This run uses the IHP SG13G2 PDK with a modified .lib file. The gates' delay, capacitance and power values were changed, so the results differ from those of the original IHP SG13G2. The other PDK files (.lef, .gds, wire RC) are unchanged.

$ cat src/rtl/bus_arb.sv
// bus_arb: single-port memory bus arbiter and stall sequencer for the
// five-stage eriscv pipeline.
//
// The fetch path (pc_reg/if_id) and the load/store path (mem stage) share
// one external memory bus. Only one transaction is outstanding at a time.
// Load/store normally wins arbitration. A waiting fetch that has lost
// MAX_WAIT arbitrations in a row wins the next one.
//
// Ports
//   clk, rst            clock (rising edge); asynchronous active-low reset
//   if_req_i/if_addr_i  fetch request and address
//   flush_i             discard any in-flight fetch response
//   if_gnt_o            fetch address phase accepted
//   if_rvalid_o         fetch data valid (one-cycle pulse)
//   if_rdata_o          fetch data (0 when not valid)
//   mem_*_i             load/store request, write enable, byte enables,
//                       address and write data
//   mem_gnt_o           load/store address phase accepted
//   mem_rvalid_o        load/store response valid
//   mem_rdata_o         load data (0 when not valid)
//   bus_*_o             registered bus request, write enable, byte enables,
//                       address and write data
//   bus_gnt_i           bus accepted the address phase
//   bus_rvalid_i        bus response valid
//   bus_rdata_i         bus read data
//   stall_o             pipeline stall: bit0 pc, 1 if, 2 id, 3 ex, 4 mem, 5 wb
module bus_arb #(
  parameter int unsigned MAX_WAIT = 4
) (
  input  logic        clk,
  input  logic        rst,
  input  logic        if_req_i,
  input  logic [31:0] if_addr_i,
  input  logic        flush_i,
  output logic        if_gnt_o,
  output logic        if_rvalid_o,
  output logic [31:0] if_rdata_o,
  input  logic        mem_req_i,
  input  logic        mem_we_i,
  input  logic [3:0]  mem_be_i,
  input  logic [31:0] mem_addr_i,
  input  logic [31:0] mem_wdata_i,
  output logic        mem_gnt_o,
  output logic        mem_rvalid_o,
  output logic [31:0] mem_rdata_o,
  output logic        bus_req_o,
  output logic        bus_we_o,
  output logic [3:0]  bus_be_o,
  output logic [31:0] bus_addr_o,
  output logic [31:0] bus_wdata_o,
  input  logic        bus_gnt_i,
  input  logic        bus_rvalid_i,
  input  logic [31:0] bus_rdata_i,
  output logic [5:0]  stall_o
);

  localparam int unsigned   CW      = $clog2(MAX_WAIT + 1);
  localparam logic [CW-1:0] CNT_MAX = CW'(MAX_WAIT);

  typedef enum logic [2:0] {
    IDLE,
    REQ_IF,
    REQ_MEM,
    WAIT_IF,
    WAIT_MEM
  } state_t;

  state_t          state;
  logic [CW-1:0]   starve_cnt;
  logic            discard;
  logic            fetch_wins;
  logic            mem_wins;
  logic            if_rv;
  logic            mem_rv;

  // Arbitration decision, only acted upon in IDLE.
  always_comb begin
    fetch_wins = if_req_i && (!mem_req_i || (starve_cnt == CNT_MAX));
    mem_wins   = mem_req_i && !fetch_wins;
  end

  always_ff @(posedge clk or negedge rst) begin
    if (!rst) begin
      state       <= IDLE;
      starve_cnt  <= '0;
      discard     <= 1'b0;
      bus_req_o   <= 1'b0;
      bus_we_o    <= 1'b0;
      bus_be_o    <= '0;
      bus_addr_o  <= '0;
      bus_wdata_o <= '0;
    end else begin
      case (state)
        IDLE: begin
          if (fetch_wins) begin
            bus_req_o   <= 1'b1;
            bus_we_o    <= 1'b0;
            bus_be_o    <= '1;
            bus_addr_o  <= if_addr_i;
            bus_wdata_o <= '0;
            starve_cnt  <= '0;
            state       <= REQ_IF;
          end else if (mem_wins) begin
            bus_req_o   <= 1'b1;
            bus_we_o    <= mem_we_i;
            bus_be_o    <= mem_be_i;
            bus_addr_o  <= mem_addr_i;
            bus_wdata_o <= mem_wdata_i;
            // Count only arbitrations a waiting fetch actually lost.
            if (if_req_i && (starve_cnt != CNT_MAX)) begin
              starve_cnt <= starve_cnt + CW'(1);
            end
            state <= REQ_MEM;
          end
        end
        REQ_IF: begin
          if (flush_i) begin
            discard <= 1'b1;
          end
          if (bus_gnt_i) begin
            bus_req_o <= 1'b0;
            state     <= WAIT_IF;
          end
        end
        REQ_MEM: begin
          if (bus_gnt_i) begin
            bus_req_o <= 1'b0;
            state     <= WAIT_MEM;
          end
        end
        WAIT_IF: begin
          // Clearing on return to IDLE takes priority over a late flush.
          if (bus_rvalid_i) begin
            discard <= 1'b0;
            state   <= IDLE;
          end else if (flush_i) begin
            discard <= 1'b1;
          end
        end
        WAIT_MEM: begin
          if (bus_rvalid_i) begin
            state <= IDLE;
          end
        end
        default: state <= IDLE;
      endcase
    end
  end

  // Grants and responses are same-cycle pass-throughs of the bus handshake,
  // qualified by the owning state.
  always_comb begin
    if_gnt_o     = (state == REQ_IF) && bus_gnt_i;
    mem_gnt_o    = (state == REQ_MEM) && bus_gnt_i;
    if_rv        = (state == WAIT_IF) && bus_rvalid_i && !flush_i && !discard;
    mem_rv       = (state == WAIT_MEM) && bus_rvalid_i;
    if_rvalid_o  = if_rv;
    mem_rvalid_o = mem_rv;
    if_rdata_o   = if_rv ? bus_rdata_i : '0;
    mem_rdata_o  = mem_rv ? bus_rdata_i : '0;
  end

  always_comb begin
    stall_o = '0;
    if (mem_req_i && !mem_rv) begin
      stall_o = 6'b011111;
    end else if (if_req_i && !if_rv && !flush_i) begin
      stall_o = 6'b000011;
    end
  end

endmodule

$ cat config.mk
export PLATFORM = ihp-sg13g2
export DESIGN_NAME = bus_arb
export DESIGN_NICKNAME = d
export VERILOG_FILES = /design/src/rtl/bus_arb.sv
export SDC_FILE = /design/constraint.sdc
export NUM_CORES = 1
export LEC_CHECK = 0
export ABC_AREA = 1
export BUFFER_PORTS_ARGS = -buffer_cell sg13g2_buf_2
export CAP_MARGIN = 5
export CORE_UTILIZATION = 46
export DETAILED_ROUTE_END_ITERATION = 10
export LIB_FILES = /design/modified/sg13g2_stdcell_typ_1p20V_25C.lib
export PLACE_DENSITY = 0.92
export SYNTH_ARGS = -nofsm -noshare
export SYNTH_HDL_FRONTEND = slang
export SYNTH_SLANG_ARGS = --single-unit
export TNS_END_PERCENT = 20
$ cat constraint.sdc
create_clock -name clk -period 1.36 [get_ports clk]
set_input_delay 0.136 -clock clk [delete_from_list [all_inputs] [get_ports clk]]
set_output_delay 0.136 -clock clk [all_outputs]
set_load 0.1 [all_outputs]
$ cat ihp-sg13g2_excerpts/config.mk
# Some lines of ihp-sg13g2/config.mk
# A value set with ?= is a default, which the design's own settings replace.
export DONT_USE_CELLS += \
sg13g2_lgcp_1 \
sg13g2_sighold \
sg13g2_slgcp_1 \
sg13g2_dfrbp_2
export IO_PLACER_V ?= Metal2
export IO_PLACER_H ?= Metal3
export CORE_MARGIN ?= 17.5
export PLACE_DENSITY ?= 0.65
export MIN_ROUTING_LAYER    ?= Metal2
export MAX_ROUTING_LAYER    ?= Metal5
$ cat ihp-sg13g2_excerpts/tech.lef
# Some lines of ihp-sg13g2/lef/sg13g2_tech.lef
LAYER Metal1
  TYPE ROUTING ;
  DIRECTION HORIZONTAL ;
  PITCH 0.42 ;
  WIDTH 0.16 ;
END Metal1
LAYER Metal2
  TYPE ROUTING ;
  DIRECTION VERTICAL ;
  PITCH 0.48 ;
  WIDTH 0.20 ;
END Metal2
LAYER Metal3
  TYPE ROUTING ;
  DIRECTION HORIZONTAL ;
  PITCH 0.42 ;
  WIDTH 0.20 ;
END Metal3
LAYER Metal4
  TYPE ROUTING ;
  DIRECTION VERTICAL ;
  PITCH 0.48 ;
  WIDTH 0.20 ;
END Metal4
LAYER Metal5
  TYPE ROUTING ;
  DIRECTION HORIZONTAL ;
  PITCH 0.42 ;
  WIDTH 0.20 ;
END Metal5
# Some lines of ihp-sg13g2/lef/sg13g2_stdcell.lef
SITE CoreSite
  CLASS CORE ;
  SIZE 0.48 BY 3.78 ;
END CoreSite
$ cat ihp-sg13g2_excerpts/setRC.tcl
# Some lines of ihp-sg13g2/setRC.tcl
# kohm/um and pF/um, for estimates until the routed wires are extracted.
set_layer_rc -layer Metal2 -resistance 2.53519E-03 -capacitance 1.69121E-04
set_layer_rc -layer Metal3 -resistance 1.54329E-03 -capacitance 1.82832E-04
set_layer_rc -layer Metal4 -resistance 6.31424E-04 -capacitance 1.66454E-04
set_layer_rc -layer Metal5 -resistance 6.84051E-04 -capacitance 8.57431E-05
set_wire_rc -signal -resistance 2.07259E-03 -capacitance 1.73072E-04
set_wire_rc -clock -resistance 2.48603E-03 -capacitance 1.44812E-04
$ cat ihp-sg13g2_excerpts/modified/cells.lib
/* modified .lib: these are not the original PDK's values */
/* An excerpt, not the whole library; the values are the modified ones that the flow read. It holds,
   for a selection of cell families, the type with the most instances after synthesis of the first
   run. It also covers part of the worst setup path after layout of the first run. Some of that
   path's arcs have their delay table, with only the index points near the path's slews and loads.
   The other tables are samples, cut to their first index points. Everything else is left out. */
/* /design/modified/sg13g2_stdcell_typ_1p20V_25C.lib (modified) */
library (sg13g2_stdcell_typ_1p20V_25C) {
  delay_model : table_lookup;
  capacitive_load_unit (1,pf);
  leakage_power_unit : "1pW";
  time_unit : "1ns";
  voltage_unit : "1V";
  nom_voltage : 1.2;
  power_lut_template (POWER_7x7ds1) {
    variable_1 : input_transition_time;
    variable_2 : total_output_net_capacitance;
  }
  lu_table_template (TIMING_DELAY_7x7ds1) {
    variable_1 : input_net_transition;
    variable_2 : total_output_net_capacitance;
  }
  power_lut_template (passive_POWER_7x1ds1) {
    variable_1 : input_transition_time;
  }
  cell (sg13g2_a21o_1) {
    area : 12.7008;
    cell_leakage_power : 201.036;
    pin (X) {
      direction : "output";
      function : "((A1*A2)+B1)";
      max_capacitance : 0.3;
      timing () {
        related_pin : "A1";
        timing_sense : positive_unate;
        timing_type : combinational;
        cell_rise (TIMING_DELAY_7x7ds1) {
          index_1 ("0.0186, 0.0966, 0.174");
          index_2 ("0.001, 0.0234");
          values ( \
            "0.104999, 0.196898", \
            "0.151636, 0.243697", \
            "0.184687, 0.278208" \
          );
        }
      }
    }
    pin (A1) {
      direction : "input";
      capacitance : 0.00198383;
    }
    pin (A2) {
      direction : "input";
      capacitance : 0.00204936;
    }
    pin (B1) {
      direction : "input";
      capacitance : 0.00192109;
    }
  }
  cell (sg13g2_buf_1) {
    area : 7.2576;
    pin (X) {
      direction : "output";
      function : "A";
      max_capacitance : 0.3;
      timing () {
        related_pin : "A";
        timing_sense : positive_unate;
        timing_type : combinational;
        cell_rise (TIMING_DELAY_7x7ds1) {
          index_1 ("0.0966, 0.174, 0.3294");
          index_2 ("0.001, 0.0234");
          values ( \
            "0.143546, 0.258164", \
            "0.179553, 0.295448", \
            "0.229931, 0.350678" \
          );
        }
      }
    }
    pin (A) {
      direction : "input";
      capacitance : 0.00178808;
    }
  }
  cell (sg13g2_buf_16) {
    area : 45.36;
    pin (X) {
      direction : "output";
      function : "A";
      max_capacitance : 4.8;
      timing () {
        related_pin : "A";
        timing_sense : positive_unate;
        timing_type : combinational;
        cell_rise (TIMING_DELAY_7x7ds1) {
          index_1 ("0.0966, 0.174");
          index_2 ("0.001, 0.3744");
          values ( \
            "0.161945, 0.291982", \
            "0.204185, 0.33771" \
          );
        }
      }
    }
    pin (A) {
      direction : "input";
      capacitance : 0.0134694;
    }
  }
  cell (sg13g2_buf_2) {
    area : 9.072;
    cell_leakage_power : 237.824;
    pin (X) {
      direction : "output";
      function : "A";
      max_capacitance : 0.6;
      timing () {
        related_pin : "A";
        timing_sense : positive_unate;
        timing_type : combinational;
        cell_rise (TIMING_DELAY_7x7ds1) {
          index_1 ("0.0186, 0.0966");
          index_2 ("0.001, 0.0468");
          values ( \
            "0.0969982, 0.218329", \
            "0.16177, 0.284971" \
          );
        }
      }
    }
    pin (A) {
      direction : "input";
      capacitance : 0.00206922;
    }
  }
  cell (sg13g2_dfrbpq_1) {
    area : 48.9888;
    cell_leakage_power : 786.195;
    pin (Q) {
      direction : "output";
      function : "IQ";
      max_capacitance : 0.3;
    }
    pin (CLK) {
      direction : "input";
      capacitance : 0.00182799;
      internal_power () {
        rise_power (passive_POWER_7x1ds1) {
          index_1 ("0.0186, 0.0966, 0.174");
          values ( \
            "0.00916884, 0.00884821, 0.00887013" \
          );
        }
      }
    }
    pin (D) {
      direction : "input";
      capacitance : 0.000936949;
    }
    pin (RESET_B) {
      direction : "input";
      capacitance : 0.0033572;
    }
    ff (IQ,IQN) {
      clear : "RESET_B'";
      clocked_on : "CLK";
      next_state : "D";
    }
  }
  cell (sg13g2_dfrbpq_2) {
    area : 50.8032;
    pin (Q) {
      direction : "output";
      function : "IQ";
      max_capacitance : 0.6;
      timing () {
        related_pin : "CLK";
        timing_sense : non_unate;
        timing_type : rising_edge;
        cell_rise (TIMING_DELAY_7x7ds1) {
          index_1 ("0.0186, 0.0966");
          index_2 ("0.001, 0.0468");
          values ( \
            "0.194276, 0.277524", \
            "0.237832, 0.321071" \
          );
        }
      }
    }
    pin (CLK) {
      direction : "input";
      capacitance : 0.00183418;
    }
    pin (D) {
      direction : "input";
      capacitance : 0.000939365;
    }
    pin (RESET_B) {
      direction : "input";
      capacitance : 0.00338628;
    }
    ff (IQ,IQN) {
      clear : "RESET_B'";
      clocked_on : "CLK";
      next_state : "D";
    }
  }
  cell (sg13g2_inv_1) {
    area : 5.4432;
    cell_leakage_power : 108.366;
    pin (Y) {
      direction : "output";
      function : "!(A)";
      max_capacitance : 0.3;
      timing () {
        related_pin : "A";
        timing_sense : negative_unate;
        timing_type : combinational;
        cell_rise (TIMING_DELAY_7x7ds1) {
          index_1 ("0.0966, 0.174");
          index_2 ("0.001, 0.0234, 0.039");
          values ( \
            "0.0378417, 0.12101, 0.163725", \
            "0.0469863, 0.152978, 0.200675" \
          );
        }
      }
      internal_power () {
        related_pin : "A";
        rise_power (POWER_7x7ds1) {
          index_1 ("0.0186, 0.0966, 0.174");
          index_2 ("0.001, 0.0234, 0.039");
          values ( \
            "0.0015791, 0.00203063, 0.00202442", \
            "0.00157864, 0.00177928, 0.00185901", \
            "0.00176946, 0.00172136, 0.00176952" \
          );
        }
      }
    }
    pin (A) {
      direction : "input";
      capacitance : 0.00186384;
    }
  }
  cell (sg13g2_inv_2) {
    area : 7.2576;
    pin (Y) {
      direction : "output";
      function : "!(A)";
      max_capacitance : 0.6;
      timing () {
        related_pin : "A";
        timing_sense : negative_unate;
        timing_type : combinational;
        cell_rise (TIMING_DELAY_7x7ds1) {
          index_1 ("0.0186, 0.0966, 0.174, 0.3294");
          index_2 ("0.001, 0.0468, 0.078");
          values ( \
            "0.0169877, 0.080087, 0.121172", \
            "0.0319803, 0.12038, 0.163112", \
            "0.0392602, 0.1521, 0.19996", \
            "0.0479506, 0.201483, 0.261778" \
          );
        }
      }
    }
    pin (A) {
      direction : "input";
      capacitance : 0.00368867;
    }
  }
  cell (sg13g2_nand2_1) {
    area : 7.2576;
    cell_leakage_power : 153.554;
    pin (Y) {
      direction : "output";
      function : "!(A*B)";
      max_capacitance : 0.3;
      timing () {
        related_pin : "A";
        timing_sense : negative_unate;
        timing_type : combinational;
        cell_fall (TIMING_DELAY_7x7ds1) {
          index_1 ("0.0186, 0.0966, 0.174");
          index_2 ("0.001, 0.0234");
          values ( \
            "0.0334657, 0.137798", \
            "0.0587536, 0.183815", \
            "0.0730077, 0.22333" \
          );
        }
      }
      internal_power () {
        related_pin : "B";
        rise_power (POWER_7x7ds1) {
          index_1 ("0.0186, 0.0966, 0.174");
          index_2 ("0.001, 0.0234");
          values ( \
            "0.00193733, 0.00208386", \
            "0.00178582, 0.00194866", \
            "0.00190137, 0.00188742" \
          );
        }
      }
    }
    pin (A) {
      direction : "input";
      capacitance : 0.00196243;
    }
    pin (B) {
      direction : "input";
      capacitance : 0.00202512;
    }
  }
  cell (sg13g2_nor2_1) {
    area : 7.2576;
    cell_leakage_power : 164.189;
    pin (Y) {
      direction : "output";
      function : "!(A+B)";
      max_capacitance : 0.3;
      timing () {
        related_pin : "A";
        timing_sense : negative_unate;
        timing_type : combinational;
        cell_rise (TIMING_DELAY_7x7ds1) {
          index_1 ("0.0186, 0.0966");
          index_2 ("0.001, 0.0234, 0.039");
          values ( \
            "0.0620829, 0.255917, 0.38879", \
            "0.0971037, 0.301979, 0.435299" \
          );
        }
      }
    }
    pin (A) {
      direction : "input";
      capacitance : 0.0022501;
    }
    pin (B) {
      direction : "input";
      capacitance : 0.0021601;
    }
  }
  cell (sg13g2_o21ai_1) {
    area : 9.072;
    cell_leakage_power : 238.083;
    pin (Y) {
      direction : "output";
      function : "!((A1+A2)*B1)";
      max_capacitance : 0.3;
      timing () {
        related_pin : "A1";
        timing_sense : negative_unate;
        timing_type : combinational;
        cell_rise (TIMING_DELAY_7x7ds1) {
          index_1 ("0.0186, 0.0966, 0.174");
          index_2 ("0.001, 0.0234, 0.039");
          values ( \
            "0.117641, 0.393584, 0.582532", \
            "0.167813, 0.450616, 0.640063", \
            "0.200436, 0.499426, 0.689566" \
          );
        }
      }
    }
    pin (A1) {
      direction : "input";
      capacitance : 0.00279839;
    }
    pin (A2) {
      direction : "input";
      capacitance : 0.0027727;
    }
    pin (B1) {
      direction : "input";
      capacitance : 0.00266399;
    }
  }
  cell (sg13g2_or2_1) {
    area : 9.072;
    cell_leakage_power : 295.28;
    pin (X) {
      direction : "output";
      function : "(A+B)";
      max_capacitance : 0.3;
      timing () {
        related_pin : "A";
        timing_sense : positive_unate;
        timing_type : combinational;
        cell_rise (TIMING_DELAY_7x7ds1) {
          index_1 ("0.0186, 0.0966, 0.174");
          index_2 ("0.001, 0.0234");
          values ( \
            "0.0648217, 0.140692", \
            "0.10756, 0.184032", \
            "0.135122, 0.212594" \
          );
        }
      }
    }
    pin (A) {
      direction : "input";
      capacitance : 0.00165406;
    }
    pin (B) {
      direction : "input";
      capacitance : 0.00153907;
    }
  }
  cell (sg13g2_tielo) {
    area : 7.2576;
    cell_leakage_power : 145.198;
    pin (L_LO) {
      direction : "output";
      function : "0";
    }
  }
  cell (sg13g2_xnor2_1) {
    area : 14.5152;
    cell_leakage_power : 399.272;
    pin (Y) {
      direction : "output";
      function : "!(A^B)";
      max_capacitance : 0.3;
      timing () {
        related_pin : "A";
        timing_sense : non_unate;
        timing_type : combinational;
        cell_rise (TIMING_DELAY_7x7ds1) {
          index_1 ("0.0186, 0.0966");
          index_2 ("0.001, 0.0234, 0.039");
          values ( \
            "0.0603797, 0.206921, 0.306745", \
            "0.090951, 0.242627, 0.342856" \
          );
        }
      }
    }
    pin (A) {
      direction : "input";
      capacitance : 0.00539692;
    }
    pin (B) {
      direction : "input";
      capacitance : 0.00488478;
    }
  }
}
(results with the modified .lib)
* Word-level counts from Yosys, hierarchy flattened
Cells that the tools add are included.
** Storage, ports and cells
- Register bits after elaboration :: 77
- Input bits :: 140
- Output and inout bits :: 144
** Operators by class
- Mux-type cells :: 28
- Eq/ne operators :: 11
- Reduce and logical (&&, ||, !) cells :: 30
- $add $sub $neg :: 1
** Operators by type and width (number)
- 2-to-1 mux 32 bit :: 6
- 2-to-1 mux 3 bit :: 8
- logical AND 1 bit :: 12
- case mux 3 bit (4 select lines) :: 1
- 2-to-1 mux 4 bit :: 2
- nonzero test 2 bit :: 4
- 2-to-1 mux 1 bit :: 7
- equality test 3 x 2 -> 1 bit (second input constant) :: 2
- equality test 3 bit (second input constant) :: 2
- logical NOT 1 bit :: 6
- 2-to-1 mux 6 bit :: 1
- != test 3 bit (second input constant) :: 2
- AND reduction 3 bit :: 2
- != test 2 x 1 -> 1 bit (second input constant) :: 2
- != test 2 bit (second input constant) :: 2
- case mux 1 bit (2 select lines) :: 2
- AND reduction 4 bit :: 1
- OR reduction 2 bit :: 2
- adder 3 x 1 -> 3 bit (second input constant) :: 1
- equality test 3 x 1 -> 1 bit (second input constant) :: 1
- logical NOT 3 bit :: 1
- 2-to-1 mux 2 bit :: 1
- AND reduction 2 bit :: 1
- logical OR 1 bit :: 1

* Longest topological paths before layout
Gate-level depths: netlist of the first run.
- Depth after elaboration :: 9
- Mapped depth :: 12
- Gate-level depth less buffers :: 11

* Least setup slack after synthesis of the first run
No wires, ideal clock.
- Path type :: register to output
- Start :: register state[2]
- End :: output port stall_o[1]
- Setup slack :: -1486 ps
- Cell stages (with the launch flop) :: 8
- Path buffers :: 1
- Data arrival time :: 2710 ps
- Path through :: dfrbpq_1 > inv_2 > nand3_1 > inv_1 > nand3_1 > inv_2 > o21ai_1 > buf_1
** Between the ends
- Longest elaborated chain between the ends :: 9
- Elaborated cells between the ends (all ways) :: 13
** RTL lines
- start: declaration :: line 68 : state_t state;
- start signal: assignment :: line 84 : state <= IDLE;
- start signal: assignment :: line 102 : state <= REQ_IF;
- start signal: assignment :: line 113 : state <= REQ_MEM;
- equality test 3 x 2 -> 1 bit :: line 155 : if_rv = (state == WAIT_IF) && bus_rvalid_i && !flush_i && !discard;
- logical AND 1 bit (3 in a row) :: line 155
- logical NOT 1 bit :: line 167 : end else if (if_req_i && !if_rv && !flush_i) begin
- logical AND 1 bit (2 in a row) :: line 167
- 2-to-1 mux 2 bit :: line 167
- 2-to-1 mux 6 bit * :: line 165 : if (mem_req_i && !mem_rv) begin
- end: declaration :: line 54 : output logic [5:0] stall_o
Mark *: on every way between the ends. The rest lies on a longest branch, timed or not.

* Final worst setup path of the first run
- Start :: register state[0]
- End :: output port if_rdata_o[13]
** Between the ends
- Longest elaborated chain between the ends :: 5
** RTL lines
- equality test 3 x 2 -> 1 bit :: line 155
- logical AND 1 bit (3 in a row) :: line 155
- 2-to-1 mux 32 bit :: line 159 : if_rdata_o = if_rv ? bus_rdata_i : '0;
- end: declaration :: line 37 : output logic [31:0] if_rdata_o,
Every way passes these cells.

* Cells and area after synthesis of the first run, for the excerpt's cell types
** Instances and area
- nand2_1 :: number 231, area of all instances 1676.5 um^2
- inv_1 :: number 82, area of all instances 446.3 um^2
- dfrbpq_1 :: number 77, area of all instances 3772.1 um^2
- buf_2 :: number 16, area of all instances 145.2 um^2
- inv_2 :: number 5, area of all instances 36.3 um^2
- buf_1 :: number 4, area of all instances 29.0 um^2
- buf_16 :: number 2, area of all instances 90.7 um^2
- o21ai_1 :: number 2, area of all instances 18.1 um^2
- xnor2_1 :: number 1, area of all instances 14.5 um^2
- a21o_1 :: number 1, area of all instances 12.7 um^2
- or2_1 :: number 1, area of all instances 9.1 um^2
- nor2_1 :: number 1, area of all instances 7.3 um^2
- tielo :: number 1, area of all instances 7.3 um^2
- types not in the excerpt (9) :: number 172, area of all instances 1692.8 um^2
- all cells :: number 596, area of all instances 7958.0 um^2

* Cell delays on the worst setup path of the routed design of the first run
Extracted parasitics: loads include the wires, and delays are computed at the effective capacitance, not at the whole load.
** Launch
- Path type :: register to output
- Clock arrival at the launching flip-flop :: 0.5667 ns
** Arcs
- dfrbpq_2 :: pins CLK -> Q, edge in and out rise -> rise, wire delay to the input 0.0000 ns, input transition 0.0619 ns, fanout 3, output load 0.0202 pF, arc delay 0.2531 ns, output arrival 0.8198 ns
- nand3_1 :: pins B -> Y, edge in and out rise -> fall, wire delay to the input 0.0003 ns, input transition 0.0617 ns, fanout 2, output load 0.0111 pF, arc delay 0.1452 ns, output arrival 0.9653 ns
- inv_1 :: pins A -> Y, edge in and out fall -> rise, wire delay to the input 0.0002 ns, input transition 0.1262 ns, fanout 1, output load 0.0092 pF, arc delay 0.0748 ns, output arrival 1.0403 ns
- nand3_1 :: pins A -> Y, edge in and out rise -> fall, wire delay to the input 0.0001 ns, input transition 0.0595 ns, fanout 1, output load 0.0101 pF, arc delay 0.1276 ns, output arrival 1.1680 ns
- inv_2 :: pins A -> Y, edge in and out fall -> rise, wire delay to the input 0.0002 ns, input transition 0.1208 ns, fanout 5, output load 0.0266 pF, arc delay 0.0876 ns, output arrival 1.2558 ns
- buf_2 :: pins A -> X, edge in and out rise -> rise, wire delay to the input 0.0006 ns, input transition 0.0748 ns, fanout 5, output load 0.0223 pF, arc delay 0.2006 ns, output arrival 1.4570 ns
- buf_1 :: pins A -> X, edge in and out rise -> rise, wire delay to the input 0.0003 ns, input transition 0.0977 ns, fanout 2, output load 0.0097 pF, arc delay 0.1885 ns, output arrival 1.6458 ns
- nand2_1 :: pins A -> Y, edge in and out rise -> fall, wire delay to the input 0.0001 ns, input transition 0.0862 ns, fanout 1, output load 0.0122 pF, arc delay 0.1162 ns, output arrival 1.7621 ns
- inv_1 :: pins A -> Y, edge in and out fall -> rise, wire delay to the input 0.0002 ns, input transition 0.0975 ns, fanout 1, output load 0.0266 pF, arc delay 0.1296 ns, output arrival 1.8919 ns
- buf_16 :: pins A -> X, edge in and out rise -> rise, wire delay to the input 0.0009 ns, input transition 0.1136 ns, fanout 1, output load 0.1155 pF, arc delay 0.2096 ns, output arrival 2.1024 ns
** At the end point
- Data arrival time :: 2.1063 ns
- Data required time :: 1.2240 ns
- Setup slack :: -0.8823 ns

(results with the modified .lib)
==> run metrics, run 1 <==
# port buffers around 280; Tcrit/Tclk final 1.65; CTS tree built; power density cells 888 nW/um^2; Multi-input gate area roughly 3300 um^2; largest area contributor in the netlist dfrbpq_1; Hold Crit Class in2reg; initial antenna violation count 0; fillers 336; max_slew headroom 0.819; GR Metal2 Demand/Resource 0.422; Seq/Total Area, Yosys 0.474; CP Max Fanout 5; worst hold slack -110 ps; status finished, violations left; CTS root buf buf_4; Metal3 usage 0.218; Detailed Route Iter0 Violations between 700 and 800; Clock Sinks 77; Clock transition at path regs approximately 60 ps; maximum operating frequency approximately 450 MHz; I/O Pins 284; via count just under 7k; CP Capture Type output port; Least-Margin Pin Slew around 450 ps; CP Data Arrival Time 2110 ps; clock buffer depth 2; Mapped Nets 736; warnings from Yosys 1; cts bufs inserted 17; final hold violations 1; Clock Latency Late Sink roughly 580 ps; register area around 3800 um^2; Leak 496 nW; RSZ-0062 raised after global routing true; Mapped Area slightly below 8000 um^2; fin. max-slew vios 0; initial core utilization 0.473; Die Area 27700 um^2; H-Tree Depth 4; Placed Cells 933; Gate Count Post-Synth 596; Finished Layout Cells 1066; final antenna-violating net count 0; DR vias/cell between 6 and 7; Avg Synthesized Cell Area 13.4 um^2; worst vdd ir 13.7 mV; GRT Max-Usage Layer Metal2; post-route DRC violation count 0; tap cells 0; critical path class reg2out; final wirelength 42.4 mm; max_cap viols 0; synthesized flop and latch total 77; Worst Path Required 1220 ps; Routed WL per cell 39.8 um; Core Area 16800 um^2; row count 34; first drt pass iteration count 5; vias in the first global route 6025; Antenna diodes 0; # hold bufs at CTS between 100 and 150; Setup violations, final ~150; top post-synthesis cells by area dfrbpq_1 47%, nand2_1 21%, nand3_1 8.7%, nand2b_1 8.0%, inv_1 5.6%; area added between synthesis and finish 97.3%; top cell type's share of synthesized area 0.474; nets 1205; GP Congestion 0.612; synth unique cells 22; clock skew roughly 9 ps; remaining global-route overflow 0; final worst slack -882 ps; layout cell share with drive strength beyond 1 0.387; first-pass GRT wire length 49.7 mm; dpl hpwl 18.8 mm; max-fanout violation count 1; Min Clock Period, post-route 2240 ps; global routing Metal4 resource utilization 0.0493; die height 167 um; Place WS -117 ps; failing checks hold timing, fanout limit, setup timing; gr usage total 0.164; Critical Path Start Type flop; Die X 167 um; largest net degree at the start of global routing 17
-- per-stage QoR --
stage | TNS, ps | power, mW | util | area [um^2]
floorplan | -3380 | 9.08 | - | 7990
global placement | -736 | 10.3 | 0.638 | 10700
detailed placement | -1660 | 10.4 | 0.638 | 10700
CTS | -26330 | 12.3 | 0.849 | 14300
global route | -73040 | 14.4 | 0.932 | 15700
finish | -61020 | 13.9 | 0.932 | 15700
-- cells by family (layout without fill, tap and decap cells) --
kind of cell              count (synthesis)  count (layout)  synth area share
other                                     1               1          0.000912
DFF                                      77              77             0.474
xor gates and xnor gates                  1               1           0.00182
AOI/OAI and AO/OA                         3               3           0.00388
buffers and inverters                   125             595             0.125
and+or+nand+nor                         389             389             0.394
-- state kept, by name, summed over array words and instances (netlist names) --
name,count
bus_wdata_o,32
bus_addr_o,32
bus_we_o,1
starve_cnt,3
bus_req_o,1
state,3
discard,1
bus_be_o,4
-- layer usage --
layer / vias up / wire length [um] / share of wire
Metal1: 2781 / - / -
Metal2: 3302 / 19500 / 0.46
Metal3: 783 / 15800 / 0.37
Metal4: 26 / 6930 / 0.16
Metal5: - / 211 / 0.0050
-- what timing repair did --
item | in CTS | in global routing
setup endpoints to repair | 93 | 218
cloned | 0 | 0
hold endpoints to repair | 78 | 2
setup buffers | 4 | 5
resized for setup | 195 | 180
pin swaps | 1 | 2
-- final timing paths --
kind                                                  from                          end  slack, ps  cells past startpoint
worst min-delay path                             bus_gnt_i         state[2]$_DFFE_PN0P_       -110                      3
worst min register to register  bus_addr_o[16]$_DFFE_PN0P_   bus_addr_o[16]$_DFFE_PN0P_        340                      2
min in group asynchronous                              rst  bus_wdata_o[15]$_DFFE_PN0P_        650                      2
max in group asynchronous                              rst  bus_wdata_o[16]$_DFFE_PN0P_          0                      4
worst max-delay path                  state[0]$_DFFE_PN0P_               if_rdata_o[13]       -880                      9
worst max register to register        state[0]$_DFFE_PN0P_  bus_wdata_o[16]$_DFFE_PN0P_       -360                     12
-- cell usage in the layout (no fill, tap or decap), drive strengths merged --
cell type	count
a21o	1
buf	399
dfrbpq	77
dlygate4sd3	104
inv	92
nand2	235
nand2b	70
nand3	76
nand3b	5
nand4	1
nor2	1
o21ai	2
or2	1
tielo	1
xnor2	1
-- cells in the mapped netlist, drive strengths merged --
cell type  number
nand2b         70
tielo           1
inv            89
nand2         235
nand3b          5
buf            36
nand3          76
nor2            1
o21ai           2
a21o            1
or2             1
xnor2           1
dfrbpq         77
nand4           1
-- report_power, final --
part           total (mW)  internal [mW]  switching [mW]
sequential           4.18           3.73           0.442
combinational        8.33           2.65            5.68
clock                1.43          0.875           0.557
-- worst max-delay path, cell delays in order, from the launching register on --
cell,delay [ps]
dfrbpq_2,250
nand3_1,150
inv_1,70
nand3_1,130
inv_2,90
buf_2,200
buf_1,190
nand2_1,120
inv_1,130
buf_16,210
-- layout make-up --
type                            instances  share of cell area
Tie cell                                1            0.000462
Multi-Input combinational cell        393               0.207
Inverter                               89              0.0396
Clock inverter                          3             0.00104
Sequential cell                        77               0.241
Clock buffer                           17              0.0250
Timing Repair Buffer                  486               0.486
(Power assumes the default switching activity.)
==> run 2: changes to the inputs <==
--- a/config.mk
+++ b/config.mk
@@ -5,13 +5,12 @@
 export SDC_FILE = /design/constraint.sdc
 export NUM_CORES = 1
 export LEC_CHECK = 0
-export ABC_AREA = 1
 export BUFFER_PORTS_ARGS = -buffer_cell sg13g2_buf_2
 export CAP_MARGIN = 5
-export CORE_UTILIZATION = 46
+export CORE_UTILIZATION = 47
 export DETAILED_ROUTE_END_ITERATION = 10
 export LIB_FILES = /design/modified/sg13g2_stdcell_typ_1p20V_25C.lib
-export PLACE_DENSITY = 0.92
+export PLACE_DENSITY_LB_ADDON = 0.08
 export SYNTH_ARGS = -nofsm -noshare
 export SYNTH_HDL_FRONTEND = slang
 export SYNTH_SLANG_ARGS = --single-unit
(results with the modified .lib)
==> run metrics, run 2 <==
area added between synthesis and finish 102%; Mapped Area 8070 um^2; Post-synth top cells 97 x and2_1, 77 x dfrbpq_1, 72 x o21ai_1; Clock Sinks 77; reg-to-reg slack, setup -890 ps; CP max stage delay 410 ps; first-pass GRT wire length 49.6 mm; synth unique cells 30; gr usage total 0.163; reg-to-reg endpoint bus_wdata_o[24]$_DFFE_PN0P_; Psw 6.89 mW; # port buffers 282; nets 1150; Least-Margin Pin Slew 428 ps; sequential share of power 0.296; power density cells 864 nW/um^2; Min Clock Period, post-route 2340 ps; Hold Crit Class in2reg; Avg Synthesized Cell Area 15.2 um^2; largest area contributor in the netlist dfrbpq_1; Die X 166 um; top cell type's share of synthesized area 0.467; Setup violations, final 149; clock buffer depth 2; Routed WL per cell 44.1 um; final hold violations 0; final wirelength 44.6 mm; final antenna-violating net count 0; tap cells 0; GP Congestion 0.632; most common cell in the synthesized netlist and2_1; CTS tree built; Gate Count Post-Synth 530; final setup TNS -105810 ps; Seq/Total Area, Yosys 0.467; layout cell share with drive strength beyond 1 0.458; Tcrit/Tclk final 1.72; initial core utilization 0.481; dominant synthesized flop cell dfrbpq_1; Placed Cells 885; first drt pass iteration count 5; dpl hpwl 19.2 mm; worst vdd ir 17.4 mV; CP Capture Type output port; largest family of logic cells by synthesized area simple AND/OR/NAND/NOR gates; Largest regs bus_addr_o (32), bus_wdata_o (32), bus_be_o (4); Antenna diodes 0; top post-synthesis cells by area dfrbpq_1 47%, and2_1 11%, o21ai_1 8.1%, a22oi_1 5.0%, nand2_2 4.0%; Clock transition at path regs ~60 ps; Critical Path Start Type flop; most common cell after layout, fill and taps aside buf_2; warnings from Yosys 1; Leak 471 nW; Core Area 16800 um^2; max_cap viols 0; vias in the first global route 6130; post-route DRC violation count 0; maximum operating frequency 427 MHz; Bufs and invs on worst path 4; multiplexer area fraction after synthesis 0.00225; Sw Share 0.489; Worst Path Required 1220 ps; failing checks fanout limit, setup timing; Detailed Route Iter0 Violations 1035; RSZ-0062 raised after global routing true; Simple-Gate Fraction of Synth Area 0.229; FF-to-FF path depth 7; worst reg2reg startpoint state[0]$_DFFE_PN0P_; die height between 150 and 200 um; Finished Layout Cells 1011; WP depth 6; CP Data Arrival Time between 2000 and 2500 ps; cts bufs inserted 17; Power Internal 7.21 mW; CP max-delay cell nor4_2; fin. max-slew vios 0; remaining global-route overflow 0; H-Tree Depth 4; via count 7117; max-fanout violation count 1; Die Area 27600 um^2; Clock Latency Late Sink about 570 ps; largest net degree at the start of global routing 17; most frequent cells in the layout 178 x buf_2, 102 x dlygate4sd3_1, 74 x dfrbpq_1, 74 x buf_4, 72 x o21ai_1; max_slew headroom 0.829; critical path class reg2out; synthesized flop and latch total 77; final worst slack -979 ps; Top cell by count, worst path buf_8; CP delay by family, top buffers and inverters; worst hold slack around 140 ps; Mapped Nets 670; initial antenna violation count 0; combinational fraction of design power 0.602; row count 34; CP Max Fanout 8; CP Cell Sequence inv_2, nor4_2, buf_8, buf_16, and2_1, buf_8; clock network power share 0.102; Compound-Gate Fraction of Synth Area 0.180; CP Capture Point mem_rdata_o[0]; I/O Pins 284; Crit. Startpoint state[2]$_DFFE_PN0P_; clock skew 6.63 ps; fin util 0.973; status finished, violations left; XOR/XNOR share of the synthesized area 0.00180; DR vias/cell 7.04; CTS root buf buf_4
-- run 2: how the worst min path moves through the flow --
stage	depth (start not counted)	end	slack, ps	start
2_1_floorplan	0	bus_addr_o[0]$_DFFE_PN0P_	250	rst
3_3_place_gp	2	bus_addr_o[0]$_DFFE_PN0P_	320	bus_addr_o[0]$_DFFE_PN0P_
3_5_place_dp	2	bus_addr_o[9]$_DFFE_PN0P_	330	bus_addr_o[9]$_DFFE_PN0P_
4_1_cts	3	state[1]$_DFFE_PN0P_	3	bus_gnt_i
5_1_grt	4	discard$_DFFE_PN0P_	90	flush_i
6_report	4	discard$_DFFE_PN0P_	140	flush_i
-- run 2: worst register-to-register path, stage by stage, from the launching register on --
cell and delay (ps):
dfrbpq_2 250, buf_1 160, buf_2 200, nor3_2 170, nor2b_2 440, buf_2 410
nand2_2 100, o21ai_1 300
-- run 2: timing repair --
item / in CTS / in global routing
hold buffers: 102 / 0
setup buffers: 2 / 2
endpoints found under the setup margin: 149 / 218
pin swaps: 44 / 9
cloned: 0 / 0
hold endpoints to repair: 70 / 0
resized for setup: 214 / 166
-- run 2: kinds of logic (layout without fill, tap and decap cells) --
kind of cell    count (synthesis)  count (layout)
mux                             1               1
flops                          77              77
other cells                     1               1
buf+inv                        95             576
compound gates                150             150
simple gates                  205             205
xor+xnor                        1               1
-- run 2: stage by stage --
stage               worst slack [ps]  power, mW  instance area [um^2]
floorplan                       -848       9.28                  8170
global placement                -403       10.5                 10900
detailed placement              -462       10.6                 10900
CTS                             -819       12.4                 15000
global route                   -1070       14.4                 16300
finish                          -979       14.1                 16300
-- run 2: cell type report --
type / instances / area [um^2]
repair buffers: 513 / 8410
fillers: 177 / 459
clock inverters: 3 / 16.3
inverters: 43 / 236
multi-input cells: 357 / 3480
flip-flops and latches: 77 / 3780
tie cells: 1 / 7.26
clock buffers: 17 / 392
-- run 2: routing by layer --
metal,up-vias,global-route usage,wire [um]
Metal2,3533,0.436,20200
Metal4,20,0.0191,6680
Metal1,2754,-,-
Metal5,-,0,171
Metal3,810,0.224,17600
-- run 2: power groups by stage --
stage / Clock, mW / Combinational [mW] / Sequential [mW]
after floorplan: 0 / 2.28 / 6.99
final: 1.43 / 8.49 / 4.18
after global routing: 1.50 / 8.72 / 4.21
after CTS: 1.39 / 7.01 / 3.97
after global placement: 0 / 6.49 / 3.99
after detailed placement: 0 / 6.57 / 4.01
==> run 3: changes to the inputs <==
--- a/config.mk
+++ b/config.mk
@@ -7,7 +7,7 @@
 export LEC_CHECK = 0
 export BUFFER_PORTS_ARGS = -buffer_cell sg13g2_buf_2
 export CAP_MARGIN = 5
-export CORE_UTILIZATION = 47
+export CORE_UTILIZATION = 42
 export DETAILED_ROUTE_END_ITERATION = 10
 export LIB_FILES = /design/modified/sg13g2_stdcell_typ_1p20V_25C.lib
 export PLACE_DENSITY_LB_ADDON = 0.08
==> constraint.sdc (replaced) <==
create_clock -name clk -period 2.15 [get_ports clk]
set_input_delay 0.215 -clock clk [delete_from_list [all_inputs] [get_ports clk]]
set_output_delay 0.215 -clock clk [all_outputs]
set_load 0.1 [all_outputs]
(results with the modified .lib)
==> run metrics, run 3 (synthesized netlist as in run 2, its figures left out) <==
Psw 3.70 mW; largest net degree at the start of global routing 17; max_cap viols 0; clock network power share 0.113; area added between synthesis and finish 73.5%; reg-to-reg slack, setup 240 ps; final antenna-violating net count 0; gr usage total 0.114; combinational fraction of design power 0.561; Critical Path Start Type flop; vias in the first global route 5265; sequential share of power 0.326; via count around 5.3k; reg-to-reg endpoint bus_wdata_o[24]$_DFFE_PN0P_; Sw Share 0.479; maximum operating frequency 428 MHz; CP Max Fanout 5; DR vias/cell between 5 and 6; Antenna diodes 0; Largest regs bus_addr_o (32), bus_wdata_o (32), bus_be_o (4); worst reg2reg startpoint state[2]$_DFFE_PN0P_; fin. max-slew vios 0; I/O Pins ~280; GP Congestion ~0.55; Die X 174 um; most common cell after layout, fill and taps aside buf_2; status finished, violations left; dpl hpwl just under 20 mm; CTS root buf buf_4; CP Data Arrival Time 2120 ps; CP Capture Type output port; fillers 742; final wirelength between 20 and 30 mm; Setup violations, final 47; Hold EP bus_addr_o[13]$_DFFE_PN0P_; Power Internal between 4 and 5 mW; Placed Cells 841; Detailed Route Iter0 Violations 437; Leak 947 nW; clock skew 8.29 ps; Clock transition at path regs 60 ps; final setup TNS -4740 ps; Routed WL per cell between 20 and 30 um; worst hold slack about 29 ps; Worst Path Required ~1900 ps; fin util 0.745; most frequent cells in the layout 222 x buf_2, 76 x and2_1, 75 x dfrbpq_1, 75 x dlygate4sd3_1, 72 x o21ai_1; start point of the worst min-delay path if_addr_i[13]; post-route DRC violation count 0; row count 36; final hold violations 0; nets between 1k and 1.5k; first drt pass iteration count 4; Core Area 18800 um^2; layout cell share with drive strength beyond 1 0.408; cts bufs inserted 17; die height 174 um; max-fanout violation count 1; worst hold path depth 4; RSZ-0062 raised after global routing true; FF-to-FF path depth 7; initial core utilization 0.429; failing checks fanout limit, setup timing; Clock Sinks between 70 and 80; Clock Latency Late Sink ~560 ps; first-pass GRT wire length ~39 mm; initial antenna violation count 0; remaining global-route overflow 0; # port buffers 282; Die Area roughly 30000 um^2; max_slew headroom 0.839; tap cells 0; Least-Margin Pin Slew 404 ps; Hold Crit Class in2reg; Finished Layout Cells ~940; Min Clock Period, post-route 2340 ps; power density cells 551 nW/um^2; CTS tree built; Tcrit/Tclk final 1.09; clock buffer depth 2; final worst slack -188 ps; critical path class reg2out; worst vdd ir 19.4 mV; H-Tree Depth 4
==> run 3: area by class of cell <==
type,count,area [um^2],share of cell area
clock buffers,17,392,0.0280
flip-flops and latches,77,3780,0.270
multi-input cells,357,3400,0.243
repair buffers,446,6180,0.441
clock inverters,3,16.3,0.00117
tie cells,1,7.26,0.000518
inverters,43,236,0.0168
==> run 3: power by group through the flow <==
stage	sequential, mW	combinational, mW	clock (mW)
2_1_floorplan	4.42	1.43	0
3_5_place_dp	2.54	4.05	0
6_report	2.52	4.33	0.870
4_1_cts	2.52	4.25	0.887
3_3_place_gp	2.54	3.99	0
5_1_grt	2.57	4.56	0.942
==> run 3: worst max path at each step <==
stage,startpoint,end,cells after the start
2_1_floorplan,state[1]$_DFFE_PN0P_,stall_o[1],6
3_3_place_gp,state[0]$_DFFE_PN0P_,if_rdata_o[27],7
3_5_place_dp,state[0]$_DFFE_PN0P_,if_rdata_o[10],7
4_1_cts,state[0]$_DFFE_PN0P_,if_rdata_o[6],7
5_1_grt,state[0]$_DFFE_PN0P_,if_rdata_o[14],7
6_report,state[0]$_DFFE_PN0P_,if_rdata_o[19],7
==> run 3: metrics by stage <==
step	cell area, um^2	setup WS [ps]	total power [mW]
2_1_floorplan	8140	-137	5.86
3_3_place_gp	10500	142	6.53
3_5_place_dp	10500	72.7	6.59
4_1_cts	13600	-110	7.65
5_1_grt	14000	-326	8.07
6_report	14000	-188	7.71
==> run 3: worst max-delay path, cell delays in order (launching register included) <==
cell	delay [ps]
dfrbpq_2	250
nor2b_2	170
nand3_1	150
nor3_2	240
buf_8	260
buf_8	150
and2_1	130
buf_8	210
==> run 3: per-layer routing <==
layer / vias up / wire [um] / share of wire / global-route usage
Metal1: 2623 / - / - / -
Metal2: 2506 / 16100 / 0.60 / 0.332
Metal3: 181 / 9900 / 0.37 / 0.147
Metal4: 0 / 1050 / 0.039 / 0
Metal5: - / 0 / 0 / 0
==> run 3: timing repair <==
item / CTS / global route
gates resized for setup: 183 / 30
setup buffers: 7 / 2
hold buffers: 72 / 3
endpoints found under the hold margin: 72 / 3
endpoints found under the setup margin: 67 / 72
pin swaps: 9 / 8
